--- src/rtl/fp_round_pack.sv ---
// Floating-point round-and-pack stage: rounds a normalized mantissa, renormalizes on carry-out and packs {sign, exp, frac}.
// Optional macro ROUND_NEAREST_EVEN_EN selects round-to-nearest-even; the default build truncates.
module fp_round_pack #(
  parameter int unsigned EXPBITS      = 8,
  parameter int unsigned MANTISSABITS = 23
) (
  input  logic                            Clock,
  input  logic                            Reset,
  input  logic                            InValid,
  output logic                            InReady,
  input  logic                            Sign,
  input  logic [EXPBITS-1:0]              Exp,
  input  logic [MANTISSABITS:0]           Mant,
  input  logic                            Guard,
  input  logic                            RoundBit,
  input  logic                            Sticky,
  input  logic                            OutReady,
  output logic                            OutValid,
  output logic [EXPBITS+MANTISSABITS:0]   Result,
  output logic                            Overflow
);

  localparam int unsigned EW = EXPBITS;
  localparam int unsigned MW = MANTISSABITS;
  localparam int unsigned RW = 1 + EW + MW;

  typedef enum logic [1:0] {
    IDLE   = 2'd0,
    ROUND  = 2'd1,
    RENORM = 2'd2,
    DONE   = 2'd3
  } state_t;

  state_t         state;
  logic           sign_q;
  logic [EW-1:0]  exp_q;
  logic [MW+1:0]  mant_q;
  logic           guard_q;
  logic           round_q;
  logic           sticky_q;

  logic           inc_c;
  logic [MW+1:0]  sum_c;
  logic [EW-1:0]  exp_inc_c;
  logic           zero_c;

`ifdef ROUND_NEAREST_EVEN_EN
  assign inc_c = guard_q & (round_q | sticky_q | mant_q[0]);
`else
  assign inc_c = 1'b0;
`endif

  assign sum_c     = mant_q + (MW+2)'(inc_c);
  assign exp_inc_c = exp_q + EW'(1);
  assign zero_c    = (mant_q == '0) & ~guard_q & ~round_q & ~sticky_q;
  assign InReady   = (state == IDLE) & ~Reset;

  // Overflow takes priority over zero: an all-ones input exponent always saturates.
  always_ff @(posedge Clock) begin
    if (Reset) begin
      state    <= IDLE;
      OutValid <= 1'b0;
      Overflow <= 1'b0;
      Result   <= '0;
      sign_q   <= 1'b0;
      exp_q    <= '0;
      mant_q   <= '0;
      guard_q  <= 1'b0;
      round_q  <= 1'b0;
      sticky_q <= 1'b0;
    end else begin
      case (state)
        IDLE: begin
          if (InValid) begin
            sign_q   <= Sign;
            exp_q    <= Exp;
            mant_q   <= {1'b0, Mant};
            guard_q  <= Guard;
            round_q  <= RoundBit;
            sticky_q <= Sticky;
            state    <= ROUND;
          end
        end
        ROUND: begin
          if (sum_c[MW+1]) begin
            mant_q <= sum_c;
            state  <= RENORM;
          end else begin
            state    <= DONE;
            OutValid <= 1'b1;
            if (&exp_q) begin
              Result   <= {sign_q, {EW{1'b1}}, {MW{1'b0}}};
              Overflow <= 1'b1;
            end else if (zero_c) begin
              Result   <= {sign_q, {(RW-1){1'b0}}};
              Overflow <= 1'b0;
            end else begin
              Result   <= {sign_q, exp_q, sum_c[MW-1:0]};
              Overflow <= 1'b0;
            end
          end
        end
        RENORM: begin
          // Carry-out means the shifted-out bit is zero, so no second rounding pass.
          state    <= DONE;
          OutValid <= 1'b1;
          if ((&exp_inc_c) || (&exp_q)) begin
            Result   <= {sign_q, {EW{1'b1}}, {MW{1'b0}}};
            Overflow <= 1'b1;
          end else begin
            Result   <= {sign_q, exp_inc_c, mant_q[MW:1]};
            Overflow <= 1'b0;
          end
        end
        DONE: begin
          if (OutReady) begin
            OutValid <= 1'b0;
            state    <= IDLE;
          end
        end
        default: state <= IDLE;
      endcase
    end
  end

endmodule

--- config.mk ---
export PLATFORM = ihp-sg13g2
export DESIGN_NAME = fp_round_pack
export DESIGN_NICKNAME = d
export VERILOG_FILES = /design/src/rtl/fp_round_pack.sv
export SDC_FILE = /design/constraint.sdc
export NUM_CORES = 1
export LEC_CHECK = 0
export ABC_AREA = 1
export BUFFER_PORTS_ARGS = -buffer_cell sg13g2_buf_2
export CAP_MARGIN = 20
export CORE_MARGIN = 18
export CORE_UTILIZATION = 50
export CTS_CLUSTER_DIAMETER = 200
export DETAILED_ROUTE_END_ITERATION = 10
export PLACE_DENSITY = 0.81
export SLEW_MARGIN = 20
export SYNTH_ARGS = -nofsm -noshare
export SYNTH_HDL_FRONTEND = slang
export SYNTH_SLANG_ARGS = --single-unit
export TNS_END_PERCENT = 5
--- constraint.sdc ---
create_clock -name Clock -period 1.1 [get_ports Clock]
set_input_delay 0.11 -clock Clock [delete_from_list [all_inputs] [get_ports Clock]]
set_output_delay 0.11 -clock Clock [all_outputs]
set_load 0.01 [all_outputs]
==> run_results.csv, run 1 <==
group,metric,value,unit
route,via_per_inst,5.29,
route,drtAntennaViolNets,0,
pwr,seq_power_share,0.560,
run,drv_cap,0,
pwr,leakagePower,0.294,uW
sta,max_freq,0.830,GHz
floorplan,rows,30,
yosys,yosysUniqueCellTypes,23,
sta,rsz0062_at_grt,"yes",
pwr,p_sw_frac,0.221,
pwr,internal-power,5760,uW
global_routing,grt_pass1_wl,23.0,mm
critical_path,cp_data_required_time,1.31,ns
status,violations,"max-fanout violations, negative setup slack",
place,dp_hpwl,10.7,mm
clocking,cts_tree,"done",
yosys,ys.flop_type,"dfrbpq_1",
critical_path,slowest_stage,"dfrbpq_2",
route,wirelength,14.7,mm
pwr,power_density,773,nW/um2
sta,whs,0.0137,ns
floorplan,num_io_pins,75,
global_routing,grt_usage,0.0871,
place,io_buffers,74,
route,drc,0,
pwr,p_clk_frac,0.257,
pwr,p_sw,1630,uW
route,drt-pass1-iter-count,4,
sta,fin_tns_setup,-2.25,ns
route,drt-initial-drc-count,242,
route,dr_wl_metal4,764,um
global_routing,overflow,0,
finish,drive_gt1_frac,0.274,
pwr,peakVddDrop,0.0187,V
sta,fin_crit_sh,1.10,
sta,min_period,1.20,ns
critical_path,critical_path.max_stage_delay,0.19,ns
clocking,cts.path.max_buffers,2,
floorplan,die_w,151,um
sta,setup_viol,31,
clocking,clock_sinks,72,
floorplan,dieArea,22900,um2
yosys,synth.top_cell.area_share,0.530,
critical_path,worstPathMaxFanout,8,
yosys,yosysTopAreaCell,"dfrbpq_1",
yosys,synth_seq_cells,72,
yosys,synth_most_common_cell,"a21oi_1",
clocking,clk_pin_slew,0.03,ns
yosys,synthCells,420,
status,run_status,"finished, violations left",
floorplan,floorplan.initialDensity,0.511,
yosys,syn_area,6650,um2
clocking,clkLatencyLatePin,0.33,ns
critical_path,cp-start-kind,"flip-flop",
route,metal2_length,8.24,mm
finish,nets,726,
place,gp_congestion,0.509,
finish,syn_to_final_growth,43.8,%
critical_path,cp-end-kind,"flip-flop",
clocking,cts-htree-levels,4,
sta,hold_violations,0,
yosys,synth.top_cells.by_area,"dfrbpq_1, a21oi_1, o21ai_1",
route,vias,3689,
yosys,synth.avg_cell_area,15.8,um2
critical_path,worst-setup-path-type,"reg2reg",
critical_path,crit_arrival,1.41,ns
floorplan,tap-cell-count,0,
global_routing,grt_max_degree,17,
yosys,yosysWarnings,1,
finish,fillCellCount,556,
floorplan,coreArea,13000,um2
sta,drv_fanout,1,
yosys,synth_commonest_cells,"a21oi_1, dfrbpq_1, o21ai_1",
critical_path,crit_top_cell,"nand2_2",
route,post_drt_wl_per_cell,21.1,um
sta,final_max_slew_viol_count,0,
global_routing,grt_pass1_vias,3647,
sta,fin_skew,0.00355,ns
pwr,combPwrFrac,0.183,
clocking,cts-root-buf,"buf_4",
sta,worst_slew_pin_slew,0.188,ns
route,top_layer,"Metal4",
worst_hold_path,hold_class,"in2reg",
route,wl_metal3,5.71,mm
sta,slew_headroom,0.925,
critical_path,path_cells,"nand2_2 > nor2_2 > buf_2 > nand2_2 > nand3_1 > nand2_2 > nand2_2 > and2_2 > buf_8 > nand2_2 > a21oi_2",
sta,setup_ws,-0.105,ns
clocking,cts_made_buffers,17,
yosys,yosysSeqAreaShare,0.530,
global_routing,antenna_found_initial,0,
finish,antenna_cells,0,
floorplan,die_y,151,um
worst max-delay path, delay by kind of cell, from the launching register on:
kind | cells | cell delay [ns]
AOI/OAI and AO/OA | 1 | 0.07
DFF | 1 | 0.19
buffers and inverters | 2 | 0.22
and+or+nand+nor | 8 | 0.61
sequential cells by signal, indices dropped and copies added (netlist names):
register,cells
Overflow,1
mant_q,24
round_q,1
exp_q,8
Result,32
OutValid,1
sticky_q,1
state,2
guard_q,1
sign_q,1
metal layers:
metal / vias to the layer above / GRT usage
Metal3: 125 / 0.122
Metal1: 1936 / -
Metal5: - / 0
Metal2: 1628 / 0.238
Metal4: 0 / 0.00396
through the flow:
stage	utilization	cells	worst slack, ns	power, uW	area, um2
global placement	0.633	619	-0.0648	5290	8230
CTS	0.728	694	-0.0449	7400	9470
floorplan	-	491	-0.0501	4840	7170
finish	0.735	698	-0.105	7390	9560
detailed placement	0.633	619	-0.128	5340	8230
global route	0.735	698	-0.173	7730	9560
power groups by stage:
stage	registers (uW)	clock network, uW	logic (uW)
5_1_grt	4170	2060	1500
4_1_cts	4140	1940	1320
3_5_place_dp	4170	0	1170
2_1_floorplan	4190	0	656
3_3_place_gp	4160	0	1140
6_report	4140	1900	1350
cells in the final DEF, fill, tap and decap left out, drive strengths merged:
| cell | netlist | layout |
|---|---|---|
| buf | 28 | 191 |
| a21oi | 94 | 94 |
| tiehi | 1 | 72 |
| o21ai | 72 | 72 |
| dfrbpq | 72 | 72 |
| nand2 | 61 | 61 |
| inv | 44 | 52 |
| dlygate4sd3 | 0 | 36 |
| nor2 | 19 | 19 |
| nand3 | 15 | 15 |
| nor3 | 4 | 4 |
| nand4 | 3 | 3 |
| xnor2 | 3 | 3 |
| nor4 | 1 | 1 |
| nand2b | 1 | 1 |
| and2 | 1 | 1 |
| nand3b | 1 | 1 |
repair_timing:
item                                    4_1_cts  5_1_grt
hold endpoints to repair                     36        2
pin swaps                                     7       11
hold buffers                                 34        2
setup buffers                                10        3
resized for setup                            26       15
endpoints found under the setup margin       29       35
worst paths after layout:
| kind | startpoint | end | slack (ns) | cells past startpoint |
|---|---|---|---|---|
| max | exp_q[0] | Result[19] | -0.10 | 11 |
| min | Exp[4] | exp_q[4] | 0.01 | 3 |
| max reg2reg | exp_q[0] | Result[19] | -0.10 | 11 |
| min reg2reg | sticky_q | sticky_q | 0.29 | 2 |
cells by family after synthesis:
logic type,Yosys count,share of synthesized area
compound gates,166,0.243
xor+xnor,3,0.00655
buf+inv,72,0.0813
flops,72,0.530
other cells,1,0.00109
simple gates,106,0.138
area by class of cell:
| type | count | area, um2 | share of cell area |
|---|---|---|---|
| Clock inverter | 8 | 43.5 | 0.00455 |
| Inverter | 44 | 247 | 0.0258 |
| Sequential cell | 72 | 3530 | 0.370 |
| Tie cell | 72 | 523 | 0.0546 |
| Multi-Input combinational cell | 275 | 2680 | 0.280 |
| Clock buffer | 23 | 435 | 0.0455 |
| Timing Repair Buffer | 204 | 2100 | 0.220 |
(Power assumes the default switching activity.)
==> inputs of run 2 (changes only) <==
--- a/config.mk
+++ b/config.mk
@@ -8,11 +8,14 @@
 export ABC_AREA = 1
 export BUFFER_PORTS_ARGS = -buffer_cell sg13g2_buf_2
 export CAP_MARGIN = 20
+export CELL_PAD_IN_SITES_DETAIL_PLACEMENT = 0
+export CELL_PAD_IN_SITES_GLOBAL_PLACEMENT = 2
 export CORE_MARGIN = 18
-export CORE_UTILIZATION = 50
+export CORE_UTILIZATION = 33
 export CTS_CLUSTER_DIAMETER = 200
 export DETAILED_ROUTE_END_ITERATION = 10
-export PLACE_DENSITY = 0.81
+export MAX_ROUTING_LAYER = Metal4
+export PLACE_DENSITY = 0.82
 export SLEW_MARGIN = 20
 export SYNTH_ARGS = -nofsm -noshare
 export SYNTH_HDL_FRONTEND = slang
==> run_results.csv, run 2 (synthesis results as in run 1) <==
group,metric,value,unit
critical_path,cp-end-kind,"flip-flop",
sta,hold_violations,0,
finish,post-route-util,0.477,
clocking,clock_sinks,72,
critical_path,reg2reg_slack,-0.1,ns
floorplan,floorplan.initialDensity,0.336,
finish,reg_top3,"Result: 32 flops, mant_q: 24 flops, exp_q: 8 flops",
floorplan,die_w,178,um
route,drt-pass1-iter-count,4,
finish,nets,697,
finish,fillCellCount,1211,
place,gp_congestion,0.589,
critical_path,reg2reg_to,"Result[7]",
clocking,cts-root-buf,"buf_8",
global_routing,grt_usage,0.0858,
clocking,cts.path.max_buffers,2,
global_routing,antenna_found_initial,0,
sta,fin_crit_sh,1.09,
critical_path,worstPathMaxFanout,8,
critical_path,cp_data_required_time,1.27,ns
sta,whs,0.0198,ns
finish,multiInputGateArea,2640,um2
finish,drive_gt1_frac,0.280,
status,violations,"max-fanout violations, negative setup slack",
sta,final_max_slew_viol_count,0,
run,drv_cap,0,
global_routing,grt_pass1_vias,3487,
critical_path,worstReg2RegStart,"exp_q[1]",
finish,largest_register_ffs,32,
route,drt-initial-drc-count,110,
global_routing,grt_pass1_wl,21.9,mm
worst_hold_path,worstHoldPathCells,3,
status,run_status,"finished, violations left",
place,dpl_cell_area,8420,um2
pwr,leakagePower,0.703,uW
worst_hold_path,min_from,"Mant[11]",
sta,min_period,1.20,ns
finish,layout_common_cells,"buf_2, buf_1, tiehi, o21ai_1",
finish,regMostFlops,"Result",
clocking,cts-htree-levels,4,
sta,max_freq,0.836,GHz
route,via_per_inst,4.98,
worst_hold_path,hold_class,"in2reg",
clocking,clk_pin_slew,0.03,ns
sta,setup_viol,31,
pwr,power_density,917,nW/um2
sta,setup_ws,-0.0961,ns
global_routing,overflow,0,
worst_hold_path,whs_endpoint,"mant_q[11]",
finish,final_common_cell,"buf_2",
sta,fin_tns_setup,-2.23,ns
finish,seqCellArea,3530,um2
clocking,cts_tree,"done",
critical_path,ff2ff_path_depth,13,
pwr,peakVddDrop,0.0104,V
finish,syn_to_final_growth,41.9,%
sta,slew_headroom,0.931,
finish,design_area,9440,um2
floorplan,rows,37,
floorplan,tap-cell-count,0,
clocking,cts_made_buffers,17,
critical_path,cp-start-kind,"flip-flop",
floorplan,die_y,178,um
place,dp_hpwl,11.3,mm
finish,antenna_cells,0,
sta,worst_slew_pin_slew,0.173,ns
route,drtAntennaViolNets,0,
route,post_drt_wl_per_cell,21.3,um
clocking,clkLatencyLatePin,0.29,ns
global_routing,grt_max_degree,17,
sta,rsz0062_at_grt,"yes",
critical_path,worst-setup-path-type,"reg2reg",
sta,fin_skew,0.00315,ns
place,io_buffers,74,
floorplan,coreArea,19800,um2
route,wirelength,14.3,mm
route,vias,3333,
floorplan,dieArea,31700,um2
sta,drv_fanout,1,
route,drc,0,
floorplan,num_io_pins,75,
critical_path,crit_arrival,1.37,ns
-- run 2: critical path, stage by stage, from the launching register on --
cell	delay [ns]
dfrbpq_2	0.19
nand2_2	0.07
buf_1	0.08
inv_1	0.03
nand2_1	0.05
nand2_1	0.05
nand3_1	0.09
nand2_1	0.09
nand2_2	0.07
and2_2	0.10
buf_8	0.09
buf_16	0.09
nand2_2	0.03
a21oi_2	0.05
-- run 2: stage by stage --
step | setup slack, ns | power [uW] | cells
floorplan | -0.0501 | 4840 | 491
global placement | -0.0302 | 5420 | 629
detailed placement | -0.0731 | 5450 | 630
CTS | -0.0700 | 8700 | 663
global route | -0.170 | 9010 | 669
finish | -0.0961 | 8660 | 669
-- run 2: report_power, final --
| group | internal, uW | switching, uW | total, uW |
|---|---|---|---|
| Sequential | 4010 | 129 | 4140 |
| Combinational | 573 | 763 | 1340 |
| Clock | 2260 | 931 | 3190 |
-- run 2: worst max-delay path by stage --
stage | startpoint | to | slack, ns | depth (start not counted)
3_3_place_gp | exp_q[3] | Result[11] | -0.03 | 11
6_report | exp_q[1] | Result[7] | -0.1 | 13
3_5_place_dp | exp_q[3] | Result[5] | -0.07 | 9
4_1_cts | exp_q[0] | Result[13] | -0.07 | 11
2_1_floorplan | exp_q[0] | Result[8] | -0.05 | 10
5_1_grt | exp_q[1] | Result[6] | -0.17 | 13
-- run 2: layout make-up --
| class | count | share of cell area |
|---|---|---|
| Sequential cell | 72 | 0.375 |
| Clock buffer | 23 | 0.0840 |
| Clock inverter | 8 | 0.00461 |
| Multi-Input combinational cell | 275 | 0.280 |
| Inverter | 44 | 0.0261 |
| Tie cell | 72 | 0.0554 |
| Timing Repair Buffer | 175 | 0.175 |
-- run 2: metal layers --
layer	global-route usage	part of all wire	wire (um)	vias to the layer above
Metal1	-	-	-	1876
Metal2	0.159	0.58	8260	1415
Metal3	0.0953	0.41	5830	42
Metal4	0	0.012	169	0
Metal5	-	0	0	-
-- run 2: repair_timing --
item                                    CTS  global route
setup buffers                             1             6
pin swaps                                 2             6
hold endpoints to repair                  2             0
hold buffers                              1             0
endpoints found under the setup margin   35            44
gates resized for setup                  10            16
==> inputs of run 3 (changes only) <==
--- a/config.mk
+++ b/config.mk
@@ -6,16 +6,16 @@
 export NUM_CORES = 1
 export LEC_CHECK = 0
 export ABC_AREA = 1
-export BUFFER_PORTS_ARGS = -buffer_cell sg13g2_buf_2
 export CAP_MARGIN = 20
 export CELL_PAD_IN_SITES_DETAIL_PLACEMENT = 0
 export CELL_PAD_IN_SITES_GLOBAL_PLACEMENT = 2
 export CORE_MARGIN = 18
-export CORE_UTILIZATION = 33
+export CORE_UTILIZATION = 36
 export CTS_CLUSTER_DIAMETER = 200
 export DETAILED_ROUTE_END_ITERATION = 10
+export DONT_BUFFER_PORTS = 1
 export MAX_ROUTING_LAYER = Metal4
-export PLACE_DENSITY = 0.82
+export PLACE_DENSITY = 0.81
 export SLEW_MARGIN = 20
 export SYNTH_ARGS = -nofsm -noshare
 export SYNTH_HDL_FRONTEND = slang
==> run_results.csv, run 3 (synthesis results as in run 1) <==
group,metric,value,unit
status,run_status,"finished, violations left",
status,violations,"max-fanout violations, negative setup slack",
run,drv_cap,0,
finish,layout_common_cells,"buf_1, tiehi, o21ai_1",
route,drt-initial-drc-count,112,
critical_path,crit_top_cell,"nand2_2",
critical_path,path_cells,"nand2_2 > nor2_2 > nand4_1 > buf_1 > nand2_2 > nand2_2 > and2_2 > buf_8 > nand2_2 > a21oi_2",
pwr,leakagePower,0.604,uW
pwr,internal-power,5670,uW
clocking,cts-htree-levels,4,
floorplan,coreArea,17900,um2
global_routing,overflow,0,
finish,nets,659,
sta,worst_slew_pin_slew,0.204,ns
pwr,power_density,807,nW/um2
global_routing,grt_max_degree,17,
sta,fin_skew,0.00707,ns
sta,hold_violations,0,
floorplan,rows,35,
critical_path,reg2reg_slack,-0.04,ns
sta,rsz0062_at_grt,"yes",
finish,drive_gt1_frac,0.197,
sta,max_freq,0.876,GHz
place,dpl_cell_area,7620,um2
route,vias,3301,
clocking,cts_made_buffers,17,
pwr,p_clk_frac,0.265,
global_routing,grt_pass1_wl,22.6,mm
finish,reg_top3,"Result: 32 flops, mant_q: 24 flops, exp_q: 8 flops",
critical_path,crit_family,"simple AND/OR/NAND/NOR gates",
clocking,cts-root-buf,"buf_4",
pwr,p_sw_frac,0.223,
sta,min_period,1.14,ns
pwr,p_sw,1630,uW
critical_path,cp-start-kind,"flip-flop",
critical_path,critical_path.max_stage_delay,0.19,ns
route,via_per_inst,5.23,
place,io_buffers,0,
critical_path,cp-end-kind,"flip-flop",
pwr,peakVddDrop,0.0118,V
finish,regMostFlops,"Result",
global_routing,antenna_found_initial,0,
route,post_drt_wl_per_cell,22.8,um
sta,setup_ws,-0.0413,ns
floorplan,die_w,172,um
clocking,clk_pin_slew,0.03,ns
critical_path,worstPathMaxFanout,8,
finish,antenna_cells,0,
pwr,combPwrFrac,0.158,
floorplan,num_io_pins,75,
critical_path,worst-setup-path-type,"reg2reg",
finish,design_area,9050,um2
global_routing,grt_usage,0.0952,
place,gp_congestion,0.620,
floorplan,tap-cell-count,0,
critical_path,cp_data_required_time,1.31,ns
clocking,cts_tree,"done",
floorplan,die_y,172,um
critical_path,slowest_stage,"dfrbpq_2",
finish,final_common_cell,"buf_1",
floorplan,floorplan.initialDensity,0.371,
critical_path,cp.buffers_inverters,2,
route,drtAntennaViolNets,0,
place,dp_hpwl,10.7,mm
place,place_ws,-0.135,ns
sta,drv_fanout,1,
floorplan,dieArea,29600,um2
clocking,clock_sinks,72,
sta,setup_viol,25,
sta,final_max_slew_viol_count,0,
clocking,cts.path.max_buffers,2,
finish,largest_register_ffs,32,
route,drt-pass1-iter-count,4,
clocking,clkLatencyLatePin,0.33,ns
worst_hold_path,hold_class,"in2reg",
critical_path,crit_arrival,1.35,ns
route,drc,0,
pwr,seq_power_share,0.577,
finish,syn_to_final_growth,36.0,%
global_routing,grt_pass1_vias,3471,
sta,fin_crit_sh,1.04,
route,wirelength,14.4,mm
sta,slew_headroom,0.918,
[run 3: cell count changes in the layout (fill, tap and decap cells not counted), moves of 4 or more]
| cell | before | now |
|---|---|---|
| dlygate4sd3_1 | 1 | 41 |
| buf_2 | 89 | 10 |
| a21oi_2 | 26 | 30 |
| nand2_1 | 33 | 22 |
| buf_16 | 18 | 0 |
| nand2_2 | 28 | 39 |
| buf_4 | 10 | 14 |
| a21oi_1 | 68 | 64 |
| buf_8 | 5 | 21 |
[run 3: power groups by stage]
| stage | Clock [uW] | Combinational, uW | Sequential (uW) |
|---|---|---|---|
| global placement | 0 | 958 | 4250 |
| finish | 1930 | 1160 | 4210 |
| floorplan | 0 | 656 | 4190 |
| global route | 2110 | 1290 | 4250 |
| CTS | 1990 | 1120 | 4220 |
| detailed placement | 0 | 971 | 4260 |
[run 3: final timing paths]
check	start	end	cells after the start
hold / removal	InValid	mant_q[0]	3
setup reg to reg	exp_q[3]	Result[18]	10
setup / recovery	exp_q[3]	Result[18]	10
hold reg to reg	sign_q	Result[31]	2
[run 3: metrics by stage]
step	util	cells	TNS (ns)	hold slack, ns	total power (uW)
after floorplan	-	491	-0.993	0.248	4840
after global placement	0.425	546	-1.18	0.169	5210
after detailed placement	0.425	546	-2.53	0.170	5230
after CTS	0.501	630	-0.803	0.0247	7340
after global routing	0.505	631	-3.55	0.0319	7650
final	0.505	631	-0.720	0.0323	7300
[run 3: worst register-to-register path, stage by stage (launching register included)]
cell	delay (ns)
dfrbpq_2	0.19
nand2_2	0.07
nor2_2	0.09
nand4_1	0.13
buf_1	0.10
nand2_2	0.04
nand2_2	0.05
and2_2	0.15
buf_8	0.11
nand2_2	0.04
a21oi_2	0.05
[run 3: area by class of cell]
class                   instances  area [um2]
flip-flops and latches         72        3530
repair buffers                137        1560
multi-input cells             275        2710
fillers                      1065        8860
tie cells                      72         523
clock inverters                 8        43.5
clock buffers                  23         435
inverters                      44         245
[run 3: what timing repair did]
action,in CTS,in global routing
hold buffers,41,0
endpoints found under the setup margin,30,35
pin swaps,9,9
gates resized for setup,26,15
endpoints found under the hold margin,47,0
setup buffers,12,2
[run 3: per-layer routing]
layer,global-route usage,wire length (um)
Metal2,0.176,7940
Metal3,0.106,6170
Metal4,0,307
Metal5,-,0
